**config.mk**
```make
export PLATFORM = ihp-sg13g2
export DESIGN_NAME = fifo_word_packer_flat
export DESIGN_NICKNAME = d
export VERILOG_FILES = /design/src/rtl/fifo_word_packer_if.sv /design/src/rtl/fifo_word_packer.sv /design/src/flat_wrapper.sv
export SDC_FILE = /design/constraint.sdc
export NUM_CORES = 1
export LEC_CHECK = 0
export BUFFER_PORTS_ARGS = -buffer_cell sg13g2_buf_2
export CORE_UTILIZATION = 50
export CTS_BUF_LIST = sg13g2_buf_8
export DETAILED_ROUTE_END_ITERATION = 12
export PLACE_DENSITY = 0.73
export SYNTH_ARGS = -nofsm -noshare
export SYNTH_HDL_FRONTEND = slang
export SYNTH_SLANG_ARGS = --single-unit
```
**constraint.sdc**
```tcl
create_clock -name clk -period 2.3 [get_ports clk]
set_input_delay 0.115 -clock clk [delete_from_list [all_inputs] [get_ports clk]]
set_output_delay 0.115 -clock clk [all_outputs]
set_load 0.02 [all_outputs]
```
**src/rtl/fifo_word_packer_if.sv**
```systemverilog
// rtl/fifo_word_packer_if.sv - FIFO read-side and packed-word stream bundle for fifo_word_packer
// Purpose: groups the FIFO pop handshake, the flush request and the packed output stream.
// Signals:
//   fifo_empty     FIFO empty flag
//   fifo_rd_en     FIFO pop strobe
//   fifo_data_out  FIFO read data, valid the cycle after fifo_rd_en
//   flush          single-cycle request to close the current partial word
//   m_valid        packed word valid
//   m_ready        downstream accept
//   m_data         packed word, first popped byte in the lowest lane
//   m_keep         per-lane byte enables
//   m_last         word was closed by a flush
// Modports: master = packer side, slave = FIFO/downstream side.
interface fifo_word_packer_if #(
    parameter int FIFO_WIDTH = 8,
    parameter int PACK       = 4
);
    localparam int OUT_WIDTH = FIFO_WIDTH * PACK;

    logic                  fifo_empty;
    logic                  fifo_rd_en;
    logic [FIFO_WIDTH-1:0] fifo_data_out;
    logic                  flush;
    logic                  m_valid;
    logic                  m_ready;
    logic [OUT_WIDTH-1:0]  m_data;
    logic [PACK-1:0]       m_keep;
    logic                  m_last;

    modport master (
        input  fifo_empty,
        input  fifo_data_out,
        input  flush,
        input  m_ready,
        output fifo_rd_en,
        output m_valid,
        output m_data,
        output m_keep,
        output m_last
    );

    modport slave (
        output fifo_empty,
        output fifo_data_out,
        output flush,
        output m_ready,
        input  fifo_rd_en,
        input  m_valid,
        input  m_data,
        input  m_keep,
        input  m_last
    );
endinterface

```
**src/rtl/fifo_word_packer.sv**
```systemverilog
// rtl/fifo_word_packer.sv - pops FIFO bytes and packs PACK of them into one valid/ready output word
// Purpose: read-side consumer of a byte FIFO. Issues back-to-back pops, accumulates bytes into
//          lanes (first byte in lane 0), hands full words to a registered output stage, and closes
//          partial words with keep/last on a flush request.
// Ports:
//   clk   clock, all logic on the rising edge
//   rst   synchronous active-high reset
//   bus   fifo_word_packer_if.master: fifo_empty/fifo_rd_en/fifo_data_out, flush,
//         m_valid/m_ready/m_data/m_keep/m_last
module fifo_word_packer #(
    parameter int FIFO_WIDTH = 8,
    parameter int PACK       = 4,
    parameter int OUT_WIDTH  = FIFO_WIDTH * PACK
) (
    input  logic               clk,
    input  logic               rst,
    fifo_word_packer_if.master bus
);
    localparam int            CW       = $clog2(PACK + 1);
    localparam logic [CW-1:0] CNT_FULL = CW'(PACK);

    logic [PACK-1:0][FIFO_WIDTH-1:0] acc_q, acc_d;
    logic [CW-1:0]                   cnt_q, cnt_d;
    logic                            inflight_q;
    logic                            flush_pend_q, flush_pend_d;
    logic                            m_valid_q, m_valid_d;
    logic [OUT_WIDTH-1:0]            m_data_q, m_data_d;
    logic [PACK-1:0]                 m_keep_q, m_keep_d;
    logic                            m_last_q, m_last_d;

    logic          rd_en;
    logic          out_free;
    logic          xfer;
    logic [CW-1:0] base;

    // The byte already in flight owns a lane, so it is counted before issuing another pop.
    assign rd_en = !bus.fifo_empty && !flush_pend_q && ((cnt_q + CW'(inflight_q)) < CNT_FULL);

    always_comb begin
        acc_d        = acc_q;
        cnt_d        = cnt_q;
        flush_pend_d = flush_pend_q;
        m_valid_d    = m_valid_q;
        m_data_d     = m_data_q;
        m_keep_d     = m_keep_q;
        m_last_d     = m_last_q;

        // Output register can take a new word when empty or being drained this cycle.
        out_free = !m_valid_q || bus.m_ready;
        xfer     = out_free &&
                   ((cnt_q == CNT_FULL) || (flush_pend_q && !inflight_q && (cnt_q != '0)));

        if (m_valid_q && bus.m_ready) begin
            m_valid_d = 1'b0;
        end

        if (xfer) begin
            m_valid_d = 1'b1;
            m_last_d  = flush_pend_q;
            for (int i = 0; i < PACK; i++) begin
                m_keep_d[i] = (CW'(i) < cnt_q);
                m_data_d[i*FIFO_WIDTH +: FIFO_WIDTH] = (CW'(i) < cnt_q) ? acc_q[i] : '0;
            end
        end

        // A byte arriving while the word leaves becomes lane 0 of the next word.
        base  = xfer ? '0 : cnt_q;
        cnt_d = base + CW'(inflight_q);
        if (inflight_q) begin
            for (int i = 0; i < PACK; i++) begin
                if (CW'(i) == base) begin
                    acc_d[i] = bus.fifo_data_out;
                end
            end
        end

        // A pending flush retires when its word leaves, or at once if nothing is held.
        if (flush_pend_q) begin
            if (xfer || ((cnt_q == '0) && !inflight_q)) begin
                flush_pend_d = 1'b0;
            end
        end else begin
            flush_pend_d = bus.flush;
        end
    end

    always_ff @(posedge clk) begin
        if (rst) begin
            acc_q        <= '0;
            cnt_q        <= '0;
            inflight_q   <= 1'b0;
            flush_pend_q <= 1'b0;
            m_valid_q    <= 1'b0;
            m_data_q     <= '0;
            m_keep_q     <= '0;
            m_last_q     <= 1'b0;
        end else begin
            acc_q        <= acc_d;
            cnt_q        <= cnt_d;
            inflight_q   <= rd_en;
            flush_pend_q <= flush_pend_d;
            m_valid_q    <= m_valid_d;
            m_data_q     <= m_data_d;
            m_keep_q     <= m_keep_d;
            m_last_q     <= m_last_d;
        end
    end

    assign bus.fifo_rd_en = rd_en;
    assign bus.m_valid    = m_valid_q;
    assign bus.m_data     = m_data_q;
    assign bus.m_keep     = m_keep_q;
    assign bus.m_last     = m_last_q;
endmodule
```
**src/flat_wrapper.sv**
```systemverilog
// flat-port wrapper written by rule: the top's interface ports become plain ports
module fifo_word_packer_flat 
#(
    parameter int FIFO_WIDTH = 8,
    parameter int PACK       = 4,
    parameter int OUT_WIDTH  = FIFO_WIDTH * PACK
)
  (clk, rst, bus_fifo_empty, bus_fifo_data_out, bus_flush, bus_m_ready, bus_fifo_rd_en, bus_m_valid, bus_m_data, bus_m_keep, bus_m_last);
  fifo_word_packer_if #(.FIFO_WIDTH(FIFO_WIDTH), .PACK(PACK)) bus_i ();
  input  logic clk;
  input  logic rst;
  input wire logic [$bits(bus_i.fifo_empty)-1:0] bus_fifo_empty;
  input wire logic [$bits(bus_i.fifo_data_out)-1:0] bus_fifo_data_out;
  input wire logic [$bits(bus_i.flush)-1:0] bus_flush;
  input wire logic [$bits(bus_i.m_ready)-1:0] bus_m_ready;
  output wire logic [$bits(bus_i.fifo_rd_en)-1:0] bus_fifo_rd_en;
  output wire logic [$bits(bus_i.m_valid)-1:0] bus_m_valid;
  output wire logic [$bits(bus_i.m_data)-1:0] bus_m_data;
  output wire logic [$bits(bus_i.m_keep)-1:0] bus_m_keep;
  output wire logic [$bits(bus_i.m_last)-1:0] bus_m_last;
  assign bus_i.fifo_empty = bus_fifo_empty;
  assign bus_i.fifo_data_out = bus_fifo_data_out;
  assign bus_i.flush = bus_flush;
  assign bus_i.m_ready = bus_m_ready;
  assign bus_fifo_rd_en = bus_i.fifo_rd_en;
  assign bus_m_valid = bus_i.m_valid;
  assign bus_m_data = bus_i.m_data;
  assign bus_m_keep = bus_i.m_keep;
  assign bus_m_last = bus_i.m_last;
  fifo_word_packer #(.FIFO_WIDTH(FIFO_WIDTH), .PACK(PACK), .OUT_WIDTH(OUT_WIDTH)) u_core (.clk(clk), .rst(rst), .bus(bus_i));
endmodule
```
**ihp-sg13g2_excerpts/config.mk**
```make
# From ihp-sg13g2/config.mk (excerpt)
# The design's config.mk overrides what is set with ?=.
export DONT_USE_CELLS += \
sg13g2_lgcp_1 \
sg13g2_sighold \
sg13g2_slgcp_1 \
sg13g2_dfrbp_2
export MIN_ROUTING_LAYER    ?= Metal2
export MAX_ROUTING_LAYER    ?= Metal5
```
**ihp-sg13g2_excerpts/tech.lef**
```lef
# From ihp-sg13g2/lef/sg13g2_tech.lef (excerpt)
LAYER Metal1
  TYPE ROUTING ;
  DIRECTION HORIZONTAL ;
  PITCH 0.42 ;
  WIDTH 0.16 ;
END Metal1
LAYER Metal2
  TYPE ROUTING ;
  DIRECTION VERTICAL ;
  PITCH 0.48 ;
  WIDTH 0.20 ;
END Metal2
LAYER Metal3
  TYPE ROUTING ;
  DIRECTION HORIZONTAL ;
  PITCH 0.42 ;
  WIDTH 0.20 ;
END Metal3
LAYER Metal4
  TYPE ROUTING ;
  DIRECTION VERTICAL ;
  PITCH 0.48 ;
  WIDTH 0.20 ;
END Metal4
LAYER Metal5
  TYPE ROUTING ;
  DIRECTION HORIZONTAL ;
  PITCH 0.42 ;
  WIDTH 0.20 ;
END Metal5
# From ihp-sg13g2/lef/sg13g2_stdcell.lef (excerpt)
SITE CoreSite
  CLASS CORE ;
  SIZE 0.48 BY 3.78 ;
END CoreSite
```
**ihp-sg13g2_excerpts/setRC.tcl**
```tcl
# From ihp-sg13g2/setRC.tcl (excerpt)
# kohm/um and pF/um, for estimates until the routed wires are extracted.
set_layer_rc -layer Metal2 -resistance 2.53519E-03 -capacitance 1.69121E-04
set_layer_rc -layer Metal3 -resistance 1.54329E-03 -capacitance 1.82832E-04
set_layer_rc -layer Metal4 -resistance 6.31424E-04 -capacitance 1.66454E-04
set_layer_rc -layer Metal5 -resistance 6.84051E-04 -capacitance 8.57431E-05
set_wire_rc -signal -resistance 2.07259E-03 -capacitance 1.73072E-04
set_wire_rc -clock -resistance 2.48603E-03 -capacitance 1.44812E-04
```
**ihp-sg13g2_excerpts/cells.lib**
```liberty
/* Excerpt of the cell library that the flow read, with its values unchanged. Cells: for some kinds
   of gate, the type with the most total area after synthesis (run 1). It also covers part of the
   worst setup path after layout (run 1). Some of that path's arcs have their delay table, with only
   the index points near the path's slews and loads. Everything else is left out. */
/* ihp-sg13g2/lib/sg13g2_stdcell_typ_1p20V_25C.lib */
library (sg13g2_stdcell_typ_1p20V_25C) {
  delay_model : table_lookup;
  capacitive_load_unit (1,pf);
  leakage_power_unit : "1pW";
  time_unit : "1ns";
  voltage_unit : "1V";
  input_threshold_pct_fall : 50;
  input_threshold_pct_rise : 50;
  nom_temperature : 25;
  nom_voltage : 1.2;
  output_threshold_pct_fall : 50;
  output_threshold_pct_rise : 50;
  slew_lower_threshold_pct_fall : 20;
  slew_lower_threshold_pct_rise : 20;
  slew_upper_threshold_pct_fall : 80;
  slew_upper_threshold_pct_rise : 80;
  operating_conditions (sg13g2_stdcell_typ_1p20V_25C) {
    process : 1;
    temperature : 25;
    voltage : 1.2;
  }
  lu_table_template (TIMING_DELAY_7x7ds1) {
    variable_1 : input_net_transition;
    variable_2 : total_output_net_capacitance;
  }
  cell (sg13g2_a21oi_1) {
    area : 9.072;
    cell_leakage_power : 114.477;
    pin (Y) {
      direction : "output";
      function : "!((A1*A2)+B1)";
    }
    pin (A1) {
      direction : "input";
      capacitance : 0.00301392;
    }
    pin (A2) {
      direction : "input";
      capacitance : 0.00304949;
    }
    pin (B1) {
      direction : "input";
      capacitance : 0.00287829;
    }
  }
  cell (sg13g2_and2_1) {
    area : 9.072;
    pin (X) {
      direction : "output";
      function : "(A*B)";
      timing () {
        related_pin : "B";
        timing_sense : positive_unate;
        timing_type : combinational;
        cell_fall (TIMING_DELAY_7x7ds1) {
          index_1 ("0.0966, 0.174, 0.3294");
          index_2 ("0.001, 0.0234, 0.039");
          values ( \
            "0.0973659, 0.155017, 0.190214", \
            "0.120862, 0.179861, 0.215178", \
            "0.154212, 0.216689, 0.252002" \
          );
        }
      }
    }
    pin (A) {
      direction : "input";
      capacitance : 0.00254256;
    }
    pin (B) {
      direction : "input";
      capacitance : 0.00253612;
    }
  }
  cell (sg13g2_buf_2) {
    area : 9.072;
    pin (X) {
      direction : "output";
      function : "A";
      timing () {
        related_pin : "A";
        timing_sense : positive_unate;
        timing_type : combinational;
        cell_rise (TIMING_DELAY_7x7ds1) {
          index_1 ("0.0966, 0.174, 0.3294, 0.6408");
          index_2 ("0.001, 0.0468, 0.078");
          values ( \
            "0.0935084, 0.164723, 0.20844", \
            "0.117733, 0.190429, 0.234213", \
            "0.152792, 0.229717, 0.272788", \
            "0.200937, 0.287749, 0.330368" \
          );
        }
      }
    }
    pin (A) {
      direction : "input";
      capacitance : 0.00261926;
    }
  }
  cell (sg13g2_buf_8) {
    area : 23.5872;
    cell_leakage_power : 692.69;
    pin (X) {
      direction : "output";
      function : "A";
    }
    pin (A) {
      direction : "input";
      capacitance : 0.00856578;
    }
  }
  cell (sg13g2_dfrbpq_1) {
    area : 48.9888;
    cell_leakage_power : 510.516;
    pin (Q) {
      direction : "output";
      function : "IQ";
      timing () {
        related_pin : "CLK";
        timing_sense : non_unate;
        timing_type : rising_edge;
        cell_rise (TIMING_DELAY_7x7ds1) {
          index_1 ("0.0186, 0.0966, 0.174");
          index_2 ("0.001, 0.0234");
          values ( \
            "0.156312, 0.221556", \
            "0.193883, 0.259702", \
            "0.219552, 0.28525" \
          );
        }
      }
    }
    pin (CLK) {
      direction : "input";
      capacitance : 0.00276968;
    }
    pin (D) {
      direction : "input";
      capacitance : 0.00141962;
    }
    pin (RESET_B) {
      direction : "input";
      capacitance : 0.00508666;
    }
    ff (IQ,IQN) {
      clear : "RESET_B'";
      clocked_on : "CLK";
      next_state : "D";
    }
  }
  cell (sg13g2_nand2_1) {
    area : 7.2576;
    cell_leakage_power : 81.2456;
    pin (Y) {
      direction : "output";
      function : "!(A*B)";
    }
    pin (A) {
      direction : "input";
      capacitance : 0.00288593;
    }
    pin (B) {
      direction : "input";
      capacitance : 0.00297812;
    }
  }
  cell (sg13g2_nand3_1) {
    area : 9.072;
    pin (Y) {
      direction : "output";
      function : "!(A*B*C)";
      timing () {
        related_pin : "A";
        timing_sense : negative_unate;
        timing_type : combinational;
        cell_fall (TIMING_DELAY_7x7ds1) {
          index_1 ("0.0186, 0.0966, 0.174");
          index_2 ("0.001, 0.0234, 0.039");
          values ( \
            "0.0439296, 0.180243, 0.273306", \
            "0.0694206, 0.217081, 0.310674", \
            "0.0856332, 0.252329, 0.347774" \
          );
        }
      }
    }
    pin (A) {
      direction : "input";
      capacitance : 0.00287977;
    }
    pin (B) {
      direction : "input";
      capacitance : 0.00300949;
    }
    pin (C) {
      direction : "input";
      capacitance : 0.00297917;
    }
  }
  cell (sg13g2_nor4_1) {
    area : 10.8864;
    pin (Y) {
      direction : "output";
      function : "!(A+B+C+D)";
      timing () {
        related_pin : "D";
        timing_sense : negative_unate;
        timing_type : combinational;
        cell_rise (TIMING_DELAY_7x7ds1) {
          index_1 ("0.0186, 0.0966");
          index_2 ("0.001, 0.0234");
          values ( \
            "0.0712824, 0.340684", \
            "0.0957404, 0.36616" \
          );
        }
      }
    }
    pin (A) {
      direction : "input";
      capacitance : 0.00298675;
    }
    pin (B) {
      direction : "input";
      capacitance : 0.003003;
    }
    pin (C) {
      direction : "input";
      capacitance : 0.00297233;
    }
    pin (D) {
      direction : "input";
      capacitance : 0.00283259;
    }
  }
  cell (sg13g2_o21ai_1) {
    area : 9.072;
    cell_leakage_power : 126.64;
    pin (Y) {
      direction : "output";
      function : "!((A1+A2)*B1)";
    }
    pin (A1) {
      direction : "input";
      capacitance : 0.00337155;
    }
    pin (A2) {
      direction : "input";
      capacitance : 0.0033406;
    }
    pin (B1) {
      direction : "input";
      capacitance : 0.00320963;
    }
  }
}
```
* After elaboration in Yosys (flattened, before gate mapping)
Cells that the tools add are included.
** Operators by class
- $add $sub $neg :: 2
- Magnitude comparators :: 5
- Equality and inequality tests :: 4
- Muxes and demuxes :: 9
- Reductions and logical operators :: 22
** Operators by type and width (count)
- $mux 8 :: 4
- $reduce_and 2->1 :: 4
- $logic_and 1x1->1 :: 7
- $add 3x1->3 :: 2
- $eq 2x3->1 const A :: 2
- $logic_not 3->1 :: 2
- $lt 1x3->1 const A :: 2
- $lt 2x3->1 const A :: 2
- $logic_not 1->1 :: 4
- $mux 1 :: 4
- $eq 1x3->1 const A :: 1
- $eq 3x3->1 const B :: 1
- $logic_or 1x1->1 :: 3
- $lt 3x3->1 const B :: 1
- $mux 3 :: 1
- $reduce_bool 3->1 :: 1
- $reduce_bool 2->1 :: 1
** Storage, ports and cells
- Flip-flop bits (word level) :: 75
- Bits of input ports :: 13
- Output and inout port bits :: 39
- Logic and storage cells :: 53

* Logic depth before layout (Yosys ltp)
Gate-level depths: netlist (run 1).
- Word-level depth :: 8
- Mapped depth :: 7
- Depth with buffers taken out :: 4

* Worst setup path before layout (run 1)
Ideal clock, no wire load.
- Kind :: register to register
- Start point :: reg u_core.inflight_q
- End point :: reg u_core.inflight_q
- Library setup time :: 0.124 ns
- Arrival :: 0.983 ns
- Data required time :: 2.176 ns
- Path slack :: 1.192 ns
- Stages on the path, launching flop included :: 6
- Path buffers :: 1
- Period minus slack after synthesis :: 1.108 ns
- Path through :: dfrbpq_1 buf_8 nand3_1 and2_1 nor4_1 nor2b_1
** Between the ends
- Cells in the longest elaborated chain, start to end :: 3
** RTL lines
- start: declaration :: line fifo_word_packer.sv:24 : logic inflight_q;
- start signal: assignment :: line fifo_word_packer.sv:100 : inflight_q <= rd_en;
- $add 3x1->3 :: line fifo_word_packer.sv:37 : assign rd_en = !bus.fifo_empty && !flush_pend_q && ((cnt_q + CW'(inflight_q)) < CNT_FULL);
- $lt 3x3->1 :: line fifo_word_packer.sv:37
- $logic_and 1x1->1 :: line fifo_word_packer.sv:37
- net bus_fifo_rd_en :: line flat_wrapper.sv:16 : output wire logic [$bits(bus_i.fifo_rd_en)-1:0] bus_fifo_rd_en;
The timed path passes the listed nets, and every way through them passes these cells.
A chain may end at the register's enable or synchronous reset.

* Final worst setup path (run 1)
- Start point :: reg u_core.cnt_q[0]
- End point :: out bus_fifo_rd_en
** Between the ends
- Cells in the longest elaborated chain, start to end :: 3
** RTL lines
- start: declaration :: line fifo_word_packer.sv:23 : logic [CW-1:0] cnt_q, cnt_d;
- start signal: assignment :: line fifo_word_packer.sv:99 : cnt_q <= cnt_d;
- $add 3x1->3 :: line fifo_word_packer.sv:37
- $lt 3x3->1 :: line fifo_word_packer.sv:37
- $logic_and 1x1->1 :: line fifo_word_packer.sv:37
- end: declaration :: line flat_wrapper.sv:16
Every way passes these cells.

* Use of the excerpt's cells after synthesis (run 1)
** Instances and area
- dfrbpq_1 :: count 75, area 3674.2 um2
- a21oi_1 :: count 48, area 435.5 um2
- o21ai_1 :: count 37, area 335.7 um2
- nand2_1 :: count 43, area 312.1 um2
- buf_8 :: count 9, area 212.3 um2
- nand3_1 :: count 11, area 99.8 um2
- nor4_1 :: count 3, area 32.7 um2
- buf_2 :: count 3, area 27.2 um2
- and2_1 :: count 1, area 9.1 um2
- types not in the excerpt (17) :: count 116, area 1208.4 um2
- all cells :: count 346, area 6346.8 um2

* Worst setup path after layout (run 1), arc by arc
Loads are pin plus wire capacitance. Wire resistance can move a delay away from a plain table lookup.
** Start of the path
- Kind :: register to output
- Launch clock arrival :: 0.2227 ns
** Arc by arc
- dfrbpq_1 :: arc CLK->Q, edges rise->rise, input wire delay 0.0000 ns, slew at the input 0.0292 ns, load 0.0101 pF, cell delay 0.1879 ns, arrival at the output 0.4106 ns
- buf_1 :: arc A->X, edges rise->rise, input wire delay 0.0001 ns, slew at the input 0.0505 ns, load 0.0377 pF, cell delay 0.1688 ns, arrival at the output 0.5795 ns
- nand3_1 :: arc A->Y, edges rise->fall, input wire delay 0.0006 ns, slew at the input 0.1590 ns, load 0.0162 pF, cell delay 0.1929 ns, arrival at the output 0.7730 ns
- and2_1 :: arc B->X, edges fall->fall, input wire delay 0.0000 ns, slew at the input 0.1702 ns, load 0.0092 pF, cell delay 0.1413 ns, arrival at the output 0.9144 ns
- nor4_1 :: arc D->Y, edges fall->rise, input wire delay 0.0001 ns, slew at the input 0.0416 ns, load 0.0106 pF, cell delay 0.1938 ns, arrival at the output 1.1082 ns
- buf_2 :: arc A->X, edges rise->rise, input wire delay 0.0001 ns, slew at the input 0.2286 ns, load 0.0225 pF, cell delay 0.1646 ns, arrival at the output 1.2730 ns
** End of the path
- Arrival :: 1.2733 ns
- Data required time :: 2.1850 ns
- Path slack :: 0.9117 ns

==> results of run 1 <==
[area by class of cell]
class | count | share of cell area, %
Multi-Input combinational cell | 237 | 29.47
Clock buffer | 17 | 5.236
Timing Repair Buffer | 89 | 9.642
Tie cell | 75 | 7.107
Sequential cell | 75 | 47.97
Clock inverter | 5 | 0.3554
Inverter | 3 | 0.2132
[how the worst max path moves through the flow]
stage / endpoint / slack [ps] / cells past startpoint
after global routing: bus_fifo_rd_en / 790 / 5
final: bus_fifo_rd_en / 910 / 5
after CTS: bus_fifo_rd_en / 890 / 5
after floorplan: u_core.inflight_q$_SDFF_PP0_ / 1190 / 5
after detailed placement: u_core.bus.m_data[6]$_SDFFE_PP0P_ / 1000 / 7
after global placement: u_core.bus.m_data[0]$_SDFFE_PP0P_ / 1070 / 7
[power by group]
group / internal (mW) / total, mW / switching [mW]
Clock: 0.543 / 0.877 / 0.334
Combinational: 0.0413 / 0.104 / 0.0628
Sequential: 1.79 / 1.79 / 0.00652
Total: 2.37 / 2.77 / 0.403
[metal layers]
layer	track usage, %	up-vias	wire length, um
Metal5	0	-	0
Metal2	18.16	1186	6005
Metal1	-	1495	-
Metal3	11.78	42	4846
Metal4	0	0	210
[kinds of logic (layout without fill, tap and decap cells)]
logic type / after synthesis / after routing / share of synthesized area (%)
mux: 12 / 12 / 3.488
compound gates: 86 / 86 / 12.38
buf+inv: 33 / 114 / 6.432
simple gates: 138 / 138 / 19.47
flops: 75 / 75 / 57.89
xor+xnor: 1 / 1 / 0.2287
other cells: 1 / 75 / 0.1144
[sequential cells by signal, indices dropped and copies added (netlist names)]
register and flops:
u_core.bus.m_keep 4, u_core.bus.m_valid 1, u_core.inflight_q 1, u_core.bus.m_data 32, u_core.cnt_q 3, u_core.bus.m_last 1, u_core.flush_pend_q 1, u_core.acc_q 32
[placed cells by master (no fill, tap or decap)]
| cell | n |
|---|---|
| a21oi_1 | 48 |
| a221oi_1 | 1 |
| and2_1 | 1 |
| buf_1 | 38 |
| buf_2 | 51 |
| buf_8 | 17 |
| dfrbpq_1 | 75 |
| inv_1 | 8 |
| mux2_1 | 10 |
| mux2_2 | 2 |
| nand2_1 | 43 |
| nand2b_1 | 30 |
| nand3_1 | 11 |
| nand3b_1 | 1 |
| nand4_1 | 24 |
| nor2_1 | 4 |
| nor2_2 | 3 |
| nor2b_1 | 14 |
| nor2b_2 | 1 |
| nor3_1 | 2 |
| nor3_2 | 1 |
| nor4_1 | 3 |
| o21ai_1 | 37 |
| tiehi | 75 |
| xnor2_1 | 1 |
[worst max-delay path: stages, from the launching register on]
cell and delay (ps):
dfrbpq_1 190, buf_1 170, nand3_1 190, and2_1 140
nor4_1 190, buf_2 160
[through the flow]
step / hold slack (ps) / std cells
after detailed placement: 278.9 / 479
after CTS: 39.38 / 501
after floorplan: 220.8 / 420
after global routing: 36.17 / 501
final: 52.60 / 501
after global placement: 274.7 / 479
==> flow_summary.yaml, run 1 <==
run_status:
  outcome: "finished, violations left"
  violations: "fanout limit"
yosys:
  synthTopCellsByArea: "dfrbpq_1, a21oi_1, o21ai_1, nand2_1, nand2b_1"
  synthFlopType: "dfrbpq_1"
  synth.distinct_cells: 26
  yosysMostFrequentCell: "dfrbpq_1"
  yosysTopAreaCellShare_pct: 57.89
  avgSynthCellArea_sq_um: 18.34
  synth_warnings: 1
  syn-cell-area_sq_mm: 0.006347
  synth-seq-cells: 75
  synthCells: 346
  synth_area_leader_cell: "dfrbpq_1"
  synthTopCellsByCount: "dfrbpq_1, a21oi_1, nand2_1, o21ai_1, nand2b_1"
  ys_seq_area_share_pct: 57.89
job:
  maxCapViolations: 0
route:
  routed_wl_um: 11060
  firstDrtPassIters: 4
  vias: 2723
  antenna_left: 0
  via_per_inst: 5.435
  drt-initial-drc-count: 195
  wl_per_cell_um: 22.08
  drcViolationCount: 0
setup_path:
  reg2regPathDepth: 7
  path_class: "flip-flop to output pin"
  rrSetupSlack_ps: 960
  cp.arrival_ps: 1270
  crit_required_ps: 2180
  worstSetupStartpoint: "u_core.cnt_q[0]$_SDFF_PP0_"
  cp-end-kind: "output pin"
  reg2reg_to: "u_core.bus.m_data[6]$_SDFFE_PP0P_"
  timing.rr.start: "u_core.inflight_q$_SDFF_PP0_"
  critPathLaunchType: "flip-flop"
  cp_max_fo: 8
grt:
  grt_pass1_wl_um: 17820
  grt_pass1_vias: 2887
  antenna_found_initial: 0
  grt_use_total_pct: 7.305
  grt_overflow_total: 0
  grt_max_degree: 17
worst_hold_path:
  min_delay_worst_endpoint: "u_core.acc_q[8]$_SDFFE_PP0P_"
  min_path_type: "input pin to flip-flop"
  hp-start: "rst"
  hold_path_depth: 2
sta:
  fin_crit_ps: 1388
  rsz0062_at_grt: "no"
  slew_violations: 0
  slew_headroom_pct: 80.19
  min_period_over_period_pct: 60.36
  fin_setup_tns_ps: 0
  finalSetupViolations: 0
  fin_skew_ps: 5.057
  drv_fanout: 1
  hold_viol_final: 0
  worst_slack_ps: 911.7
  clock.fmax_mhz: 720.3
  tightest_slew_ps: 496.8
floorplanning:
  die_x_um: 147.7
  core_area_sq_mm: 0.01231
  die-area_sq_mm: 0.02181
  rows: 29
  dieHeight_um: 147.7
  taps: 0
  start_util_pct: 51.55
  ios: 52
finish:
  synthToLayoutAreaGrowth_pct: 20.67
  n_antenna_cell: 0
  multi_input_area_sq_mm: 0.002257
  drive_gt1_share_pct: 14.97
  regArea_sq_mm: 0.003674
  final_area_sq_mm: 0.007659
  fillers: 651
  fin_util_pct: 62.20
  nets: 511
clock_tree:
  cts_tree: "done"
  cts_max_path_buffers: 2
  clkTransAtPathRegs_ps: 30
  clock_latency_ps: 230
  cts_buffers: 17
  cts_setup_buffers: 0
  cts.sinks: 75
  htreeDepth: 4
  cts-hold-fix-buffers: 0
  clockRootBuffer: "buf_8"
  cts_resized: 0
power_and_ir_drop:
  p_leak_nw: 325.4
  total_power_mw: 2.774
  ir_worst_vdd_mv: 4.767
  powerDensity_mw_per_mm2: 362.2
placement:
  placed_area_sq_mm: 0.007230
  gp_routability_congestion: 0.4892
  pre_cts_ws_ps: 1005
  io_buffer_count: 51
  dpl.hpwl_um: 8581
Power figures use the tool's default switching activity.
==> inputs of run 2 (changes only) <==
--- a/config.mk
+++ b/config.mk
@@ -5,11 +5,12 @@
 export SDC_FILE = /design/constraint.sdc
 export NUM_CORES = 1
 export LEC_CHECK = 0
+export ABC_AREA = 1
 export BUFFER_PORTS_ARGS = -buffer_cell sg13g2_buf_2
 export CORE_UTILIZATION = 50
 export CTS_BUF_LIST = sg13g2_buf_8
 export DETAILED_ROUTE_END_ITERATION = 12
-export PLACE_DENSITY = 0.73
+export PLACE_DENSITY = 0.74
 export SYNTH_ARGS = -nofsm -noshare
 export SYNTH_HDL_FRONTEND = slang
 export SYNTH_SLANG_ARGS = --single-unit
==> constraint.sdc (replaced) <==
create_clock -name clk -period 1.42 [get_ports clk]
set_input_delay 0.071 -clock clk [delete_from_list [all_inputs] [get_ports clk]]
set_output_delay 0.071 -clock clk [all_outputs]
set_load 0.02 [all_outputs]
==> flow_summary.yaml, run 2 <==
setup_path:
  cp_max_fo: 8
  cp_num_buf_inv: 3
  worstPathCellList: "inv_8, nand2_1, nand2_1, nand3_1, buf_1, nor2_2, buf_1, a22oi_1, nor2_1"
  cp-end-kind: "flip-flop"
  crit_slowest_cell: "dfrbpq_1"
  cp.arrival_ps: 1380
  path_class: "flip-flop to flip-flop"
  cpPeakStageDelay_ps: 240
  crit_required_ps: 1520
  critPathLaunchType: "flip-flop"
  cp_top_family: "simple AND/OR/NAND/NOR gates"
power_and_ir_drop:
  powerDensity_mw_per_mm2: 625.3
  p_leak_nw: 282.5
  total_power_mw: 4.611
  ir_worst_vdd_mv: 4.893
placement:
  placed_area_sq_mm: 0.006924
  dpl.hpwl_um: 8024
  gp_routability_congestion: 0.4854
  io_buffer_count: 51
worst_hold_path:
  min_path_type: "input pin to flip-flop"
clock_tree:
  cts_tree: "done"
  clockRootBuffer: "buf_8"
  clkTransAtPathRegs_ps: 30
  htreeDepth: 4
  cts.sinks: 75
  cts_buffers: 17
  clock_latency_ps: 230
  cts_resized: 0
  cts_max_path_buffers: 2
grt:
  antenna_found_initial: 0
  grt_pass1_vias: 2632
  grt_overflow_total: 0
  grt_pass1_wl_um: 16400
  grt_use_total_pct: 7.458
  grt_max_degree: 17
sta:
  fin_setup_tns_ps: 0
  min_period_over_period_pct: 89.76
  fin_skew_ps: 2.533
  slew_violations: 0
  rsz0062_at_grt: "no"
  whs_ps: 34.33
  fin_crit_ps: 1275
  hold_viol_final: 0
  clock.fmax_mhz: 784.6
  finalSetupViolations: 0
  drv_fanout: 1
  slew_headroom_pct: 86.04
  tightest_slew_ps: 350.1
route:
  routed_wl_um: 10390
  drt-initial-drc-count: 123
  drcViolationCount: 0
  antenna_left: 0
  wl_per_cell_um: 20.83
  via_per_inst: 5.138
  firstDrtPassIters: 4
  vias: 2564
run_status:
  outcome: "finished, violations left"
  violations: "fanout limit"
yosys:
  synthTopCellsByCount: "dfrbpq_1, inv_1, nor2_1, a21oi_1, o21ai_1"
  yosysTopAreaCellShare_pct: 63.25
  synth.distinct_cells: 20
  synthFlopType: "dfrbpq_1"
  synthCells: 332
  ys_seq_area_share_pct: 63.25
  syn-cell-area_sq_mm: 0.005810
  avgSynthCellArea_sq_um: 17.50
  yosysMostFrequentCell: "dfrbpq_1"
  synth-seq-cells: 75
  synth_warnings: 1
  synth_area_leader_cell: "dfrbpq_1"
  synthTopCellsByArea: "dfrbpq_1, a21oi_1, nor2_1, a22oi_1, o21ai_1"
floorplanning:
  core_area_sq_mm: 0.01138
  taps: 0
  die-area_sq_mm: 0.02039
  die_x_um: 142.8
  dieHeight_um: 142.8
  start_util_pct: 51.05
  ios: 52
  rows: 28
finish:
  n_antenna_cell: 0
  drive_gt1_share_pct: 15.83
  regArea_sq_mm: 0.003674
  nets: 509
  synthToLayoutAreaGrowth_pct: 26.92
  fillers: 598
  final_area_sq_mm: 0.007374
  layout_common_cells: "dfrbpq_1, tiehi, buf_2"
  multi_input_area_sq_mm: 0.001733
  fin_util_pct: 64.80
job:
  maxCapViolations: 0
-- run 2: logic make-up (layout without fill, tap and decap cells) --
logic type / count (synthesis) / after routing / synth area share [%]
buf+inv: 61 / 154 / 6.809
flops: 75 / 75 / 63.25
simple gates: 108 / 108 / 15.40
compound gates: 87 / 87 / 14.42
other cells: 1 / 75 / 0.1249
-- run 2: per-stage QoR --
stage               cells  setup WS [ps]
finish                499          145.4
global route          499          28.08
CTS                   496          45.49
detailed placement    474          97.05
global placement      474          168.9
floorplan             406          381.1
-- run 2: layout make-up --
type / count / area share [%]
sequential: 75 / 49.83
multi-input combinational: 195 / 23.50
timing repair buffer: 89 / 10.14
tie: 75 / 7.382
clock buffer: 17 / 5.438
inverter: 43 / 3.346
clock inverter: 5 / 0.3691
-- run 2: path summary, 6_finish.rpt --
kind	startpoint	end	slack (ps)	cells past startpoint
max	u_core.inflight_q$_SDFF_PP0_	u_core.bus.m_data[31]$_SDFFE_PP0P_	150	9
min	rst	u_core.bus.m_keep[1]$_SDFFE_PP0P_	30	2
max reg2reg	u_core.inflight_q$_SDFF_PP0_	u_core.bus.m_data[31]$_SDFFE_PP0P_	150	9
min reg2reg	u_core.bus.m_data[4]$_SDFFE_PP0P_	u_core.bus.m_data[4]$_SDFFE_PP0P_	290	2
-- run 2: worst register-to-register path, stage delays in order (launching register included) --
cell and delay, ps:
dfrbpq_1 240, inv_8 40, nand2_1 50, nand2_1 60, nand3_1 200, buf_1 160
nor2_2 160, buf_1 120, a22oi_1 60, nor2_1 60
-- run 2: repair_timing --
item,in CTS,in global routing
hold buffers,0,0
hold endpoints to repair,0,0
setup buffers,0,3
endpoints found under the setup margin,0,2
-- run 2: routing by layer --
layer / wire length, um / vias up / track usage (%)
Metal2: 5767 / 1078 / 19.43
Metal5: 0 / - / 0
Metal1: - / 1429 / -
Metal3: 4312 / 57 / 11.32
Metal4: 312 / 0 / 0
-- run 2: report_power, final --
part	switching, mW	total [mW]	internal [mW]
clock network	0.540	1.42	0.880
registers	0.0207	2.96	2.94
logic	0.162	0.234	0.0716
==> inputs of run 3 (changes only) <==
--- a/config.mk
+++ b/config.mk
@@ -5,12 +5,12 @@
 export SDC_FILE = /design/constraint.sdc
 export NUM_CORES = 1
 export LEC_CHECK = 0
-export ABC_AREA = 1
+export ABC_AREA = 0
 export BUFFER_PORTS_ARGS = -buffer_cell sg13g2_buf_2
 export CORE_UTILIZATION = 50
 export CTS_BUF_LIST = sg13g2_buf_8
 export DETAILED_ROUTE_END_ITERATION = 12
-export PLACE_DENSITY = 0.74
+export PLACE_DENSITY = 0.73
 export SYNTH_ARGS = -nofsm -noshare
 export SYNTH_HDL_FRONTEND = slang
 export SYNTH_SLANG_ARGS = --single-unit
==> flow_summary.yaml, run 3 (synthesized netlist as in run 1, its figures left out) <==
floorplanning:
  start_util_pct: 51.55
  rows: 29
  core_area_sq_mm: 0.01231
  dieHeight_um: 147.7
  ios: 52
  taps: 0
  die-area_sq_mm: 0.02181
  die_x_um: 147.7
setup_path:
  cpPeakStageDelay_ps: 190
  cp.arrival_ps: 1190
  cp_top_family: "simple AND/OR/NAND/NOR gates"
  reg2reg_to: "u_core.bus.m_data[20]$_SDFFE_PP0P_"
  worstPathCellList: "buf_1, nand3_1, and2_1, nor4_2, buf_2"
  critPathLaunchType: "flip-flop"
  timing.rr.start: "u_core.cnt_q[1]$_SDFF_PP0_"
  crit_required_ps: 1350
  path_class: "flip-flop to output pin"
  reg2regPathDepth: 5
  cp-end-kind: "output pin"
  rrSetupSlack_ps: 240
  cp_max_fo: 8
  cp_num_buf_inv: 2
  worstSetupStartpoint: "u_core.cnt_q[1]$_SDFF_PP0_"
  crit_slowest_cell: "dfrbpq_1"
route:
  top_layer_used: "Metal5"
  wl_per_cell_um: 23.20
  drcViolationCount: 0
  antenna_left: 0
  metal3_length_um: 4811
  drt-metal2-wl_um: 6549
  routed_wl_um: 11760
  vias: 2825
  dr_wl_metal4_um: 357
  via_per_inst: 5.572
  firstDrtPassIters: 4
  drt-initial-drc-count: 230
finish:
  nets: 517
  layout_common_cells: "dfrbpq_1, tiehi, buf_2"
  drive_gt1_share_pct: 15.78
  n_antenna_cell: 0
  synthToLayoutAreaGrowth_pct: 21.87
worst_hold_path:
  min_delay_worst_endpoint: "u_core.acc_q[8]$_SDFFE_PP0P_"
  hp-start: "rst"
  min_path_type: "input pin to flip-flop"
  hold_path_depth: 2
sta:
  hold_viol_final: 0
  tightest_slew_ps: 349.0
  min_period_over_period_pct: 88.51
  drv_fanout: 1
  fin_skew_ps: 2.315
  slew_violations: 0
  finalSetupViolations: 0
  rsz0062_at_grt: "no"
  clock.fmax_mhz: 795.7
  fin_setup_tns_ps: 0
  slew_headroom_pct: 86.08
  worst_slack_ps: 163.2
  fin_crit_ps: 1257
clock_tree:
  htreeDepth: 4
  cts_setup_buffers: 0
  cts_max_path_buffers: 2
  clockRootBuffer: "buf_8"
  cts_tree: "done"
  clock_latency_ps: 230
  cts.sinks: 75
  cts_buffers: 17
  clkTransAtPathRegs_ps: 30
placement:
  gp_routability_congestion: 0.4920
  pre_cts_ws_ps: 248.2
  dpl.hpwl_um: 9170
  io_buffer_count: 51
power_and_ir_drop:
  power_switching_uw: 670.8
  switching_share_pct: 14.86
  combPwrFrac_pct: 3.8
  powerDensity_mw_per_mm2: 583.5
  seq_power_share_pct: 64.3
  clockPowerShare_pct: 31.8
  p_leak_nw: 317.6
  internal-power_mw: 3.842
  ir_worst_vdd_mv: 5.501
grt:
  antenna_found_initial: 0
  grt_pass1_vias: 2997
  grt_max_degree: 17
  grt_use_total_pct: 7.912
  grt_overflow_total: 0
  grt_pass1_wl_um: 19200
run_status:
  violations: "fanout limit"
  outcome: "finished, violations left"
job:
  maxCapViolations: 0
## run 3: cell types whose count changed in the layout (fill, tap and decap cells not counted), moves of 4 or more
cell      delta
a21oi_1     +13
inv_1       -39
nor3_1      -17
nand2b_1    +21
nand2_1     +27
nand4_1     +23
buf_1        +4
mux2_1      +10
o21ai_1     +10
nor2_1      -35
nor2b_1      +6
a22oi_1     -24
## run 3: power by group through the flow
| stage | clock, mW | sequential, mW | combinational, mW |
|---|---|---|---|
| after floorplan | 0 | 2.93 | 0.130 |
| after global placement | 0 | 2.93 | 0.165 |
| after detailed placement | 0 | 2.93 | 0.168 |
| after CTS | 1.46 | 2.90 | 0.170 |
| after global routing | 1.56 | 2.90 | 0.193 |
| final | 1.44 | 2.90 | 0.174 |
## run 3: area by class of cell
cell class	count	area, sq um
Sequential cell	75	3674
Multi-Input combinational cell	237	2268
Fill cell	671	4578
Inverter	3	16.33
Timing Repair Buffer	95	803.8
Clock inverter	5	27.22
Tie cell	75	544.3
Clock buffer	17	401.0
## run 3: how the worst max path moves through the flow
stage | to | slack (ps) | cells past startpoint
after floorplan | u_core.inflight_q$_SDFF_PP0_ | 310 | 5
after global placement | u_core.bus.m_data[3]$_SDFFE_PP0P_ | 310 | 5
after detailed placement | u_core.bus.m_data[15]$_SDFFE_PP0P_ | 250 | 6
after CTS | bus_fifo_rd_en | 70 | 5
after global routing | bus_fifo_rd_en | 20 | 5
final | bus_fifo_rd_en | 160 | 5
## run 3: timing repair
action                                  in CTS  in global routing
gates resized for setup                      0                  1
hold buffers                                 0                  0
endpoints found under the setup margin       0                  1
## run 3: metal layers
layer / GRT usage (%) / up-vias
Metal4: 0.2960 / 4
Metal1: - / 1499
Metal3: 11.57 / 50
Metal2: 20.93 / 1272
Metal5: 0 / -
## run 3: stage by stage
| step | util, % | total power, mW | hold slack (ps) | cell area (sq um) | cells |
|---|---|---|---|---|---|
| after global routing | 62.82 | 4.657 | 7.541 | 7735 | 507 |
| final | 62.82 | 4.513 | 20.81 | 7735 | 507 |
| after CTS | 62.73 | 4.536 | 10.81 | 7724 | 507 |
| after global placement | 59.25 | 3.094 | 241.1 | 7296 | 485 |
| after floorplan | - | 3.058 | 176.8 | 6884 | 420 |
| after detailed placement | 59.25 | 3.097 | 255.0 | 7296 | 485 |
